$ cat config.mk
export PLATFORM = asap7
export DESIGN_NAME = rsa_modmul_flat
export DESIGN_NICKNAME = d
export VERILOG_FILES = /design/src/rtl/rsa_modmul_if.sv /design/src/rtl/rsa_modmul.sv /design/src/flat_wrapper.sv
export SDC_FILE = /design/constraint.sdc
export NUM_CORES = 1
export LEC_CHECK = 0
export BUFFER_PORTS_ARGS = -buffer_cell BUFx2_ASAP7_75t_R
export CAP_MARGIN = 20
export CELL_PAD_IN_SITES_DETAIL_PLACEMENT = 1
export CELL_PAD_IN_SITES_GLOBAL_PLACEMENT = 2
export CORE_UTILIZATION = 41
export CORNER = TC
export DETAILED_ROUTE_END_ITERATION = 6
export PLACE_DENSITY = 0.91
export SLEW_MARGIN = 30
export SYNTH_ARGS = -nofsm -noshare
export SYNTH_HDL_FRONTEND = slang
export SYNTH_SLANG_ARGS = --single-unit
$ cat constraint.sdc
# times in ps, capacitances in fF
create_clock -name clk -period 857 [get_ports clk]
set_input_delay 42.85 -clock clk [delete_from_list [all_inputs] [get_ports clk]]
set_output_delay 42.85 -clock clk [all_outputs]
set_load 2 [all_outputs]
$ cat src/rtl/rsa_modmul_if.sv
// Handshake and operand bundle for the rsa_modmul datapath stage.
// The err line exists only when RSA_MODMUL_CHECK_EN is defined.
interface rsa_modmul_if #(
    parameter int WIDTH = 8
);
    logic             start;
    logic [WIDTH-1:0] a;
    logic [WIDTH-1:0] b;
    logic [WIDTH-1:0] n;
    logic [WIDTH-1:0] result;
    logic             busy;
    logic             finished;
`ifdef RSA_MODMUL_CHECK_EN
    logic             err;

    modport master (output start, a, b, n, input result, busy, finished, err);
    modport slave  (input start, a, b, n, output result, busy, finished, err);
`else
    modport master (output start, a, b, n, input result, busy, finished);
    modport slave  (input start, a, b, n, output result, busy, finished);
`endif
endinterface

$ cat src/rtl/rsa_modmul.sv
// Iterative interleaved modular multiplier: result = (a * b) mod n, one multiplier bit per clock, MSB first.
// Optional operand check (n = 0 or a >= n flagged on err) is enabled by defining RSA_MODMUL_CHECK_EN.
module rsa_modmul #(
    parameter int WIDTH = 8,
    parameter int CNT_W = 4
) (
    input  logic          clk,
    input  logic          rst,
    rsa_modmul_if.slave   bus
);

    typedef enum logic [1:0] {
        IDLE = 2'b00,
        CALC = 2'b01,
        DONE = 2'b10
    } state_t;

    state_t             state_r, state_s;
    logic [WIDTH-1:0]   a_r, a_s;
    logic [WIDTH-1:0]   b_r, b_s;
    logic [WIDTH-1:0]   n_r, n_s;
    logic [WIDTH-1:0]   acc_r, acc_s;
    logic [CNT_W-1:0]   cnt_r, cnt_s;
    logic [WIDTH-1:0]   result_r, result_s;
    logic               busy_r, busy_s;
    logic               finished_r, finished_s;
    logic               err_r, err_s;
    logic               op_bad_s;
    logic [WIDTH-1:0]   dbl_s;
    logic [WIDTH-1:0]   step_s;

    // One conditional subtraction on a WIDTH+1 bit value; the result fits WIDTH bits when t < 2n.
    function automatic logic [WIDTH-1:0] cond_sub(input logic [WIDTH:0] t, input logic [WIDTH:0] m);
        if (t >= m) begin
            return WIDTH'(t - m);
        end else begin
            return WIDTH'(t);
        end
    endfunction

    // Operand precondition check at acceptance time.
`ifdef RSA_MODMUL_CHECK_EN
    always_comb begin
        op_bad_s = (bus.n == {WIDTH{1'b0}}) || (bus.a >= bus.n);
    end
`else
    always_comb begin
        op_bad_s = 1'b0;
    end
`endif

    // Single multiplier step: double, reduce, conditionally add a, reduce. b_r is shifted so its MSB is the current bit.
    always_comb begin
        dbl_s = cond_sub({acc_r, 1'b0}, {1'b0, n_r});
        if (b_r[WIDTH-1]) begin
            step_s = cond_sub({1'b0, dbl_s} + {1'b0, a_r}, {1'b0, n_r});
        end else begin
            step_s = dbl_s;
        end
    end

    // Next-state and next-output logic for the IDLE/CALC/DONE controller.
    always_comb begin
        state_s    = state_r;
        a_s        = a_r;
        b_s        = b_r;
        n_s        = n_r;
        acc_s      = acc_r;
        cnt_s      = cnt_r;
        result_s   = result_r;
        busy_s     = busy_r;
        finished_s = 1'b0;
        err_s      = 1'b0;
        case (state_r)
            IDLE: begin
                if (bus.start) begin
                    a_s    = bus.a;
                    b_s    = bus.b;
                    n_s    = bus.n;
                    acc_s  = {WIDTH{1'b0}};
                    cnt_s  = CNT_W'(WIDTH - 1);
                    busy_s = 1'b1;
                    if (op_bad_s) begin
                        result_s   = {WIDTH{1'b0}};
                        finished_s = 1'b1;
                        err_s      = 1'b1;
                        state_s    = DONE;
                    end else begin
                        state_s = CALC;
                    end
                end else begin
                    busy_s = 1'b0;
                end
            end
            CALC: begin
                acc_s = step_s;
                b_s   = {b_r[WIDTH-2:0], 1'b0};
                if (cnt_r == {CNT_W{1'b0}}) begin
                    result_s   = step_s;
                    finished_s = 1'b1;
                    state_s    = DONE;
                end else begin
                    cnt_s = cnt_r - CNT_W'(1);
                end
            end
            DONE: begin
                busy_s  = 1'b0;
                state_s = IDLE;
            end
            default: begin
                busy_s  = 1'b0;
                state_s = IDLE;
            end
        endcase
    end

    // State and datapath registers; every output is taken straight from a flop.
    always_ff @(posedge clk or posedge rst) begin
        if (rst) begin
            state_r    <= IDLE;
            a_r        <= {WIDTH{1'b0}};
            b_r        <= {WIDTH{1'b0}};
            n_r        <= {WIDTH{1'b0}};
            acc_r      <= {WIDTH{1'b0}};
            cnt_r      <= {CNT_W{1'b0}};
            result_r   <= {WIDTH{1'b0}};
            busy_r     <= 1'b0;
            finished_r <= 1'b0;
            err_r      <= 1'b0;
        end else begin
            state_r    <= state_s;
            a_r        <= a_s;
            b_r        <= b_s;
            n_r        <= n_s;
            acc_r      <= acc_s;
            cnt_r      <= cnt_s;
            result_r   <= result_s;
            busy_r     <= busy_s;
            finished_r <= finished_s;
            err_r      <= err_s;
        end
    end

    assign bus.result   = result_r;
    assign bus.busy     = busy_r;
    assign bus.finished = finished_r;
`ifdef RSA_MODMUL_CHECK_EN
    assign bus.err      = err_r;
`else
    logic unused_err_s;
    assign unused_err_s = err_r;
`endif

endmodule

$ cat src/flat_wrapper.sv
// flat-port wrapper written by rule: the top's interface ports become plain ports
module rsa_modmul_flat 
#(
    parameter int WIDTH = 8,
    parameter int CNT_W = 4
)
  (clk, rst, bus_start, bus_a, bus_b, bus_n, bus_result, bus_busy, bus_finished);
  rsa_modmul_if #(.WIDTH(WIDTH)) bus_i ();
  input  logic clk;
  input  logic rst;
  input wire logic [$bits(bus_i.start)-1:0] bus_start;
  input wire logic [$bits(bus_i.a)-1:0] bus_a;
  input wire logic [$bits(bus_i.b)-1:0] bus_b;
  input wire logic [$bits(bus_i.n)-1:0] bus_n;
  output wire logic [$bits(bus_i.result)-1:0] bus_result;
  output wire logic [$bits(bus_i.busy)-1:0] bus_busy;
  output wire logic [$bits(bus_i.finished)-1:0] bus_finished;
  assign bus_i.start = bus_start;
  assign bus_i.a = bus_a;
  assign bus_i.b = bus_b;
  assign bus_i.n = bus_n;
  assign bus_result = bus_i.result;
  assign bus_busy = bus_i.busy;
  assign bus_finished = bus_i.finished;
  rsa_modmul #(.WIDTH(WIDTH), .CNT_W(CNT_W)) u_core (.clk(clk), .rst(rst), .bus(bus_i));
endmodule
**After elaboration in Yosys (flattened, before gate mapping)**

Cells that the tools add are included.

- Register bits: 48
- Input bits: 27
- Output and inout port bits: 10
- Word-level logic and storage cells: 44

- $add $sub $neg: 4
- Magnitude comparators: 2
- Equality and inequality tests: 4
- Multiplexer cells: 17
- Reduce and logical (&&, ||, !) cells: 8

Operators by type and width:

| kind | number |
|---|---|
| 8-bit two-way mux | 5 |
| 8-bit case mux with 2 select lines | 2 |
| 9-bit by 8-bit >= comparator with 1-bit output | 2 |
| 8-bit subtractor | 2 |
| 8-bit by 8-bit adder with 9-bit output | 1 |
| 4-bit two-way mux | 2 |
| 4-bit case mux with 2 select lines | 1 |
| 2-bit AND reduction | 4 |
| 4-bit logical NOT | 1 |
| 2-bit two-way mux | 2 |
| 2-bit != test (second input constant) | 2 |
| 2-bit case mux with 2 select lines | 1 |
| 4-bit by 1-bit subtractor with 4-bit output (second input constant) | 1 |
| 1-bit two-way mux | 3 |
| 3-bit AND reduction | 1 |
| 2-bit by 1-bit == test with 1-bit output (second input constant) | 1 |
| 2-bit logical NOT | 1 |
| 2-bit by 1-bit != test with 1-bit output (second input constant) | 1 |
| 1-bit case mux with 2 select lines | 1 |
| 2-bit nonzero test | 1 |

**Depth between registers and ports, before layout**

Gate-level depths: netlist of run 1.

- Depth in word-level cells: 7
- Depth in mapped cells: 25
- Depth with buffers taken out: 21

**Worst setup path before layout of run 1**

No wires, ideal clock.

- Kind: flip-flop to flip-flop
- Start: register u_core.n_r[1]
- End: register u_core.acc_r[5]
- Setup time: 26.9 ps
- Data arrival time: 738.5 ps
- Required time: 830.1 ps
- Setup slack: 91.6 ps
- Stages on the path, launching flop included: 25
- Path buffers: 4
- Clock period less this slack: 765.4 ps
- Path through: DFFASRHQNx1 -> BUFx3 -> XNOR2x1 -> AND5x2 -> AOI221x1 -> BUFx6f -> NAND2x1 -> BUFx2 -> NAND2x1 -> OA21x2 -> XNOR2x2 -> FAx1 -> INVx1 -> FAx1 -> INVx1 -> AOI221x1 -> OR5x1 -> MAJx2 -> MAJx2 -> MAJx2 -> AOI21x1 -> BUFx6f -> OA31x2 -> AOI22x1 -> OAI22x1

- Word-level cells in the longest chain between the ends: 7
- Elaborated cells on any way between the ends: 9
- Classes of those cells: add/sub: 3; order compare: 2; mux: 4

Ends and longest elaborated chain:

| element | RTL line | RTL |
|---|---|---|
| from (decl) | rsa_modmul.sv:21 | `logic [WIDTH-1:0] n_r, n_s;` |
| from (signal assigned) | rsa_modmul.sv:123 | `n_r <= {WIDTH{1'b0}};` |
| from (signal assigned) | rsa_modmul.sv:134 | `n_r <= n_s;` |
| 8-bit subtractor or 9-bit by 8-bit >= comparator with 1-bit output (tied branches) | rsa_modmul.sv:35, rsa_modmul.sv:34 |  |
| 8-bit two-way mux | rsa_modmul.sv:34 | `if (t >= m) begin` |
| 8-bit by 8-bit adder with 9-bit output | rsa_modmul.sv:56 | `step_s = cond_sub({1'b0, dbl_s} + {1'b0, a_r}, {1'b0, n_r});` |
| 8-bit subtractor or 9-bit by 8-bit >= comparator with 1-bit output (tied branches) | rsa_modmul.sv:35, rsa_modmul.sv:34 |  |
| 8-bit two-way mux | rsa_modmul.sv:34 |  |
| 8-bit two-way mux (*) | rsa_modmul.sv:55 | `if (b_r[WIDTH-1]) begin` |
| 8-bit case mux with 2 select lines (*) | rsa_modmul.sv:74 | `case (state_r)` |
| to (signal assigned) | rsa_modmul.sv:124 | `acc_r <= {WIDTH{1'b0}};` |
| to (signal assigned) | rsa_modmul.sv:135 | `acc_r <= acc_s;` |
| to (decl) | rsa_modmul.sv:22 | `logic [WIDTH-1:0] acc_r, acc_s;` |

Every way passes the cells marked *; elsewhere a longest branch is shown, timed or not.
A chain may end at the register's enable or synchronous reset.

**Worst setup path in the final report of run 1**

- Start: register u_core.acc_r[1]
- End: register u_core.acc_r[5]

- Word-level cells in the longest chain between the ends: 7
- Elaborated cells on any way between the ends: 9
- Classes of those cells: add/sub: 3; order compare: 2; mux: 4

Ends and longest elaborated chain:

| element | RTL line |
|---|---|
| 8-bit subtractor or 9-bit by 8-bit >= comparator with 1-bit output (tied branches) | rsa_modmul.sv:35, rsa_modmul.sv:34 |
| 8-bit two-way mux (*) | rsa_modmul.sv:34 |
| 8-bit by 8-bit adder with 9-bit output | rsa_modmul.sv:56 |
| 8-bit subtractor or 9-bit by 8-bit >= comparator with 1-bit output (tied branches) | rsa_modmul.sv:35, rsa_modmul.sv:34 |
| 8-bit two-way mux | rsa_modmul.sv:34 |
| 8-bit two-way mux (*) | rsa_modmul.sv:55 |
| 8-bit case mux with 2 select lines (*) | rsa_modmul.sv:74 |

Marks and branches as above.

==> impl_metrics.json, run 1 <==
{
  "outcome": "finished clean",
  "dieHeight_um": 13.87,
  "wl_per_cell_um": 2.104,
  "slowest_stage": "DFFASRHQNx1",
  "hold_path.class": "in -> reg",
  "port_buffers": 36,
  "grt_pass1_vias": 3959,
  "syn_avg_cell_area_um2": 0.1349,
  "worstPathCellList": "INVx1, OA211x2, OA21x2, OAI21x1, NAND2x1, NAND2x1, OA21x2, XNOR2x2, FAx1, INVx1, FAx1, INVx1, AOI211x1, OR5x1, MAJx2, MAJx2, MAJx2, AOI21x1, BUFx6f, OA31x2, AOI22x1, OAI22x1",
  "cap_violations": 0,
  "start_util_pct": 42.04,
  "r2r_start": "u_core.acc_r[1]",
  "worstSetupEndpointType": "flip-flop",
  "slew_viol_final": 0,
  "die-area_um2": 192.2,
  "netlist_area_um2": 57.72,
  "clock_path_buffers": 2,
  "crit_required_ps": 897,
  "layout_min_cycle_time_ps": 801.1,
  "dpl.cell_count": 578,
  "path_buf_inv": 4,
  "startpoint": "u_core.acc_r[1]",
  "seq_area_frac_synth_pct": 31.52,
  "fin_crit_sh_pct": 93.48,
  "cts_buffers": 5,
  "dp_hpwl_um": 978.4,
  "worstHoldStart": "bus_n[3]",
  "htree_levels": 2,
  "crit_path_max_fanout": 11,
  "fin_tns_setup_ps": 0,
  "ys_ff_latch": 48,
  "grt_max_degree": 49,
  "clkSlewWorstSetupHoldPaths_ps": 30,
  "cts_tree": "built",
  "totalWireLength_um": 1275,
  "io_pins": 37,
  "core_area_um2": 137.3,
  "area_delta_synth_final_pct": 14.15,
  "track_usage_pct": 8.198,
  "synth_cell_type_count": 43,
  "diodes": 0,
  "hold_violations": 0,
  "crit_arrival_ps": 841,
  "clkSinkCount": 48,
  "vias": 4236,
  "start_kind": "flip-flop",
  "clk_latency_ps": 61,
  "drt_iter0_drc": 113,
  "fin_nets": 551,
  "ys_async_sr_fraction_pct": 100.0,
  "criticalPathCategory": "reg -> reg",
  "yosys_warnings": 1,
  "finClkSkew_ps": 5.258,
  "fp.dieW_um": 13.87,
  "remaining_drc_errors": 0,
  "drive_gt1_share_pct": 36.92,
  "synth_ff_type": "DFFASRHQNx1",
  "rows": 43,
  "via_per_inst": 6.990,
  "fin_cells": 606,
  "dr.pass1.iters": 3,
  "gp_congestion": 0.6007,
  "finalSetupViolations": 0,
  "rsz0062_at_grt": "false",
  "clock.fmax_mhz": 1248,
  "netlist_instances": 428,
  "max_slew_margin_pct": 39.74,
  "tightestPinTransition_ps": 192.8,
  "grt_overflow": 0,
  "antenna_left": 0,
  "slowest_delay_ps": 102,
  "crit_family": "compound AO/OA/AOI/OAI gates",
  "grt_pass1_wl_um": 2012,
  "ctsRootBufferMaster": "BUFx4",
  "cts_setup_buffers": 0
}
==> path summary, 6_finish.rpt <==
| kind | cells past startpoint | slack (ps) | endpoint |
|---|---|---|---|
| worst max-delay path | 22 | 56 | u_core.acc_r[5] |
| worst min-delay path | 3 | 16 | u_core.n_r[3] |
| worst max register to register | 22 | 56 | u_core.acc_r[5] |
| worst min register to register | 1 | 54 | u_core.cnt_r[3] |
| max in group asynchronous | 5 | 773 | u_core.n_r[2] |
| min in group asynchronous | 4 | 20 | u_core.cnt_r[2] |
==> cell families (layout without fill, tap and decap cells) <==
logic type | after synthesis | in the layout | share of synthesized area (%)
other | 1 | 48 | 0.07578
XOR/XNOR | 28 | 28 | 7.881
adder cells (fa/ha/maj) | 14 | 14 | 3.688
flip-flops | 48 | 48 | 31.52
AND/OR/NAND/NOR | 131 | 131 | 21.14
buffers and inverters | 77 | 122 | 8.234
AO/OA/AOI/OAI | 129 | 129 | 27.46
==> synth_stat cells, drive strengths merged, types with 9 or more instances <==
cell type	count	share of area [%]
DFFASRHQN	48	32
INV	48	3.7
NAND2	44	6.7
BUF	29	4.6
OA21	27	4.8
XNOR2	22	6.2
AND2	21	3.3
AO21	20	3.0
AOI21	17	3.4
OA211	15	3.0
NOR2	14	2.1
OR3	13	2.0
AND3	12	1.8
MAJ	10	2.3
OR2	9	1.4
==> sequential cells by signal (all words and copies together) (netlist names) <==
name and cells:
u_core.a_r 8, u_core.acc_r 8, u_core.b_r 8, u_core.bus.result 8, u_core.n_r 8, u_core.cnt_r 4, u_core.state_r 2, u_core.bus.busy 1
u_core.bus.finished 1
==> worst reg2reg max path, stage by stage (launching register included) <==
cell         delay [ps]
DFFASRHQNx1         102
INVx1                40
OA211x2              43
OA21x2               23
OAI21x1              42
NAND2x1              29
NAND2x1              17
OA21x2               29
XNOR2x2              29
FAx1                 18
INVx1                19
FAx1                 27
INVx1                34
AOI211x1             26
OR5x1                50
MAJx2                33
MAJx2                29
MAJx2                34
AOI21x1              52
BUFx6f               38
OA31x2               31
AOI22x1              17
OAI22x1              19
==> repair_timing <==
action,in CTS,in global routing
hold buffers,4,15
gates resized for setup,0,0
hold endpoints to repair,4,20
==> layout by cell type (no fill, tap or decap), types with 10 or more instances in the layout <==
cell,n
BUFx2,55
DFFASRHQNx1,48
TIEHIx1,48
INVx1,46
NAND2x1,44
OA21x2,27
AND2x2,20
AO21x1,20
XNOR2x2,18
AOI21x1,17
OA211x2,15
NOR2x1,14
OR3x1,13
AND3x1,12
MAJx2,10
==> layout make-up <==
class	count	area [um2]
Clock buffer	6	0.6853
Tap cell	86	2.508
Multi-Input combinational cell	302	34.73
Sequential cell	48	18.20
Fill cell	929	71.41
Inverter	48	2.129
Tie cell	48	2.100
Timing Repair Buffer	67	5.438
Clock inverter	1	0.1021
==> layer usage <==
| metal | GRT usage [%] | wire length [um] |
|---|---|---|
| M7 | 0 | 0 |
| M6 | 0 | 0 |
| M5 | 2.162 | 34 |
| M4 | 1.867 | 74 |
| M3 | 17.58 | 672 |
| M2 | 18.17 | 493 |
==> stage by stage <==
step | setup slack [ps] | instance area, um2 | hold WS (ps) | utilization [%]
final | 55.90 | 65.89 | 16.20 | 47.99
after global routing | 24.40 | 65.89 | 12.12 | 47.99
after CTS | 60.07 | 64.30 | 0.3081 | 46.83
after detailed placement | 61.43 | 63.22 | 55.06 | 46.04
after global placement | 81.44 | 63.22 | 54.02 | 46.04
after floorplan | 91.59 | 59.78 | 47.13 | -
Power of run 1 is left out: the tool's default activity adds up to more than one toggle a clock period on the data nets, which glitch-free logic cannot reach.
==> inputs of run 2 (changes only) <==
- CORE_UTILIZATION: 41 -> 30
- PLACE_DENSITY: 0.91 -> 0.72
==> impl_metrics.json, run 2 (synthesized netlist as in run 1, its figures left out) <==
{
  "outcome": "finished clean",
  "fin_crit_sh_pct": 91.72,
  "hold_violations": 0,
  "fin_nets": 550,
  "dp_hpwl_um": 1077,
  "cap_violations": 0,
  "clkSinkCount": 48,
  "clkSlewWorstSetupHoldPaths_ps": 31,
  "antenna_left": 0,
  "clock.fmax_mhz": 1272,
  "worstSetupEndpointType": "flip-flop",
  "cts_tree": "built",
  "remaining_drc_errors": 0,
  "totalWireLength_um": 1384,
  "final_common_cell": "BUFx2",
  "ctsRootBufferMaster": "BUFx4",
  "crit_path_max_fanout": 15,
  "clk_latency_ps": 61,
  "grt_pass1_vias": 3959,
  "via_per_inst": 6.859,
  "grt_max_degree": 49,
  "io_pins": 37,
  "layout_min_cycle_time_ps": 786.0,
  "dr.pass1.iters": 3,
  "htree_levels": 2,
  "criticalPathCategory": "reg -> reg",
  "vias": 4266,
  "whs_ps": 11.67,
  "tightestPinTransition_ps": 202.2,
  "dieHeight_um": 15.87,
  "drt_iter0_drc": 87,
  "crit_required_ps": 897,
  "port_buffers": 36,
  "cts_setup_buffers": 0,
  "start_util_pct": 30.32,
  "dpl.cell_count": 594,
  "drive_gt1_share_pct": 36.92,
  "cts_resized": 0,
  "finClkSkew_ps": 4.963,
  "diodes": 0,
  "wl_m2_um": 577,
  "grt_overflow": 0,
  "fin_ws_ps": 70.96,
  "fp.dieW_um": 15.87,
  "place_ws_ps": 77.72,
  "finalSetupViolations": 0,
  "die-area_um2": 251.9,
  "gp_congestion": 0.5558,
  "max_slew_margin_pct": 36.81,
  "track_usage_pct": 6.924,
  "highest_layer": "M5",
  "crit_arrival_ps": 826,
  "slew_viol_final": 0,
  "num-fill-cells": 1124,
  "fin_tns_setup_ps": 0,
  "clock_path_buffers": 2,
  "fin_cells": 622,
  "mostFrequentLayoutCells": "BUFx2 (54), DFFASRHQNx1 (48), TIEHIx1 (48)",
  "grt_pass1_wl_um": 2171,
  "start_kind": "flip-flop",
  "core_area_um2": 190.4,
  "wl_m3_um": 699,
  "cts_buffers": 5,
  "area_delta_synth_final_pct": 14.95,
  "rows": 51,
  "wl_m4_um": 73,
  "rsz0062_at_grt": "false",
  "wl_per_cell_um": 2.225,
  "hold_path.class": "in -> async"
}
==> run 2: area by class of cell <==
class	instances	area (um2)	share of cell area, %
tie cells	48	2.100	3.164
well taps	102	2.974	4.483
flip-flops and latches	48	18.20	27.42
clock inverters	1	0.1166	0.1758
clock buffers	7	0.8894	1.340
inverters	48	2.129	3.208
multi-input cells	302	34.73	52.34
repair buffers	66	5.220	7.866
==> run 2: worst max-delay path: stages, from the launching register on <==
cell         delay [ps]
DFFASRHQNx1         103
INVx1                44
OA211x2              36
OA21x2               29
OAI21x1              18
BUFx3                34
AND2x4               32
XNOR2x2              31
AND2x2               22
FAx1                 17
INVx1                20
FAx1                 27
INVx1                34
AOI211x1             26
OR5x1                49
MAJx2                33
MAJx2                29
MAJx2                33
AOI21x1              23
BUFx3                41
OA31x2               39
AOI22x1              17
OAI22x1              19
==> run 2: path summary, 6_finish.rpt <==
| path | slack, ps | end | start | cells after the start |
|---|---|---|---|---|
| hold / removal | 12 | u_core.bus.busy | rst | 3 |
| min in group clk | 16 | u_core.b_r[0] | bus_b[0] | 4 |
| max in group asynchronous | 779 | u_core.acc_r[0] | rst | 4 |
| setup / recovery | 71 | u_core.acc_r[5] | u_core.acc_r[1] | 22 |
| setup reg to reg | 71 | u_core.acc_r[5] | u_core.acc_r[1] | 22 |
| hold reg to reg | 54 | u_core.cnt_r[3] | u_core.cnt_r[3] | 1 |
==> run 2: per-stage QoR <==
step,cell area (um2),util [%]
global route,66.35,34.86
floorplan,59.78,-
detailed placement,63.63,33.43
global placement,63.63,33.43
CTS,65.80,34.57
finish,66.35,34.86
==> run 2: routing by layer <==
metal	vias up	GRT usage, %
M1	1598	-
M2	2487	16.11
M3	151	14.25
M4	30	1.695
M5	0	1.579
M6	0	0
M7	-	0
==> run 2: timing repair <==
item | in CTS | in global routing
hold buffers | 16 | 2
hold endpoints to repair | 16 | 15
endpoints found under the setup margin | 0 | 0
Power of run 2 is left out for the same reason.
==> inputs of run 3 (changes only) <==
- clock period: 857 -> 880 ps (I/O delays scaled with it)
==> impl_metrics.json, run 3 (synthesized netlist as in run 1, its figures left out) <==
{
  "drive_gt1_share_pct": 37.28,
  "drt_iter0_drc": 105,
  "grt_max_degree": 49,
  "max_slew_margin_pct": 37.23,
  "slew_viol_final": 0,
  "diodes": 0,
  "start_util_pct": 30.32,
  "clkSinkCount": 48,
  "slowest_stage": "DFFASRHQNx1",
  "fin_nets": 554,
  "remaining_drc_errors": 0,
  "rsz0062_at_grt": "false",
  "grt_overflow": 0,
  "core_area_um2": 190.4,
  "layout_min_cycle_time_ps": 797.0,
  "fin_ws_ps": 82.98,
  "cts_buffers": 5,
  "hold_violations": 0,
  "worstSetupEndpointType": "flip-flop",
  "totalWireLength_um": 1409,
  "clkSlewWorstSetupHoldPaths_ps": 30,
  "die-area_um2": 251.9,
  "fin_crit_sh_pct": 90.57,
  "cap_violations": 0,
  "antenna_left": 0,
  "dp_hpwl_um": 1100,
  "dr.pass1.iters": 4,
  "clock_path_buffers": 2,
  "area_delta_synth_final_pct": 15.38,
  "whs_ps": 2.573,
  "ctsRootBufferMaster": "BUFx4",
  "fin_tns_setup_ps": 0,
  "finalSetupViolations": 0,
  "io_pins": 37,
  "rows": 51,
  "criticalPathCategory": "reg -> reg",
  "cts_tree": "built",
  "gp_congestion": 0.5695,
  "crit_arrival_ps": 851,
  "track_usage_pct": 6.918,
  "outcome": "finished clean",
  "htree_levels": 2,
  "crit_required_ps": 934,
  "cts_setup_buffers": 0,
  "clock.fmax_mhz": 1255,
  "fin_util_pct": 34.99,
  "hold_path.class": "in -> async",
  "worstPathCellList": "XNOR2x1, OA211x2, OA21x2, OAI21x1, BUFx3, AND2x4, XNOR2x2, AND2x2, FAx1, INVx1, FAx1, INVx1, AOI221x1, OR5x1, MAJx2, MAJx2, MAJx2, AOI21x1, BUFx3, NOR2x1, OA31x2, AO32x1",
  "crit_path_max_fanout": 13,
  "final_common_cell": "BUFx2",
  "via_per_inst": 6.899,
  "place_ws_ps": 91.72,
  "cts_resized": 0,
  "hold_buffers": 2,
  "clk_latency_ps": 61,
  "mostFrequentLayoutCells": "BUFx2 (54), DFFASRHQNx1 (48), TIEHIx1 (48)",
  "tightestPinTransition_ps": 200.9,
  "port_buffers": 36,
  "grt_pass1_wl_um": 2162,
  "slowest_delay_ps": 88,
  "finClkSkew_ps": 3.907,
  "start_kind": "flip-flop",
  "dieHeight_um": 15.87,
  "fp.dieW_um": 15.87,
  "vias": 4312,
  "wl_per_cell_um": 2.254,
  "grt_pass1_vias": 4004,
  "crit_top_cell": "MAJx2"
}
-- run 3: changes by cell type in the layout (fill, tap and decap cells not counted), sizes merged --
cell	delta
BUF	+3
-- run 3: final timing paths --
kind | slack [ps] | start | depth (start not counted) | endpoint
worst max register to register | 83 | u_core.acc_r[3] | 22 | u_core.acc_r[2]
worst min register to register | 53 | u_core.cnt_r[3] | 1 | u_core.cnt_r[3]
worst min-delay path | 3 | rst | 3 | u_core.b_r[4]
min in group clk | 15 | bus_b[0] | 4 | u_core.b_r[0]
max in group asynchronous | 816 | rst | 4 | u_core.acc_r[2]
worst max-delay path | 83 | u_core.acc_r[3] | 22 | u_core.acc_r[2]
-- run 3: area by class of cell --
| cell class | instances | area [um2] |
|---|---|---|
| repair buffers | 70 | 5.686 |
| fillers | 1136 | 123.8 |
| clock inverters | 1 | 0.1021 |
| multi-input cells | 302 | 34.73 |
| flip-flops and latches | 48 | 18.20 |
| tie cells | 48 | 2.100 |
| clock buffers | 6 | 0.6853 |
| well taps | 102 | 2.974 |
| inverters | 48 | 2.129 |
-- run 3: worst max-delay path: cells and delay by family (launching register included) --
| kind | cells | cell delay (ps) |
|---|---|---|
| AO/OA/AOI/OAI | 7 | 228 |
| flip-flops | 1 | 88 |
| buffers and inverters | 4 | 132 |
| AND/OR/NAND/NOR | 4 | 123 |
| adder cells (fa/ha/maj) | 5 | 140 |
| XOR/XNOR | 2 | 69 |
-- run 3: routing by layer --
metal	global-route usage, %	routed length, um	up-vias
M7	0	0	-
M6	0	0	0
M5	1.711	35	0
M4	1.869	97	41
M3	14.40	724	194
M2	15.61	552	2471
M1	-	-	1606
-- run 3: metrics by stage --
step	area (um2)	std cells
2_1_floorplan	59.78	475
3_3_place_gp	63.98	598
3_5_place_dp	63.98	598
4_1_cts	64.91	607
5_1_grt	66.60	625
6_report	66.60	625
Power of run 3 is left out for the same reason.
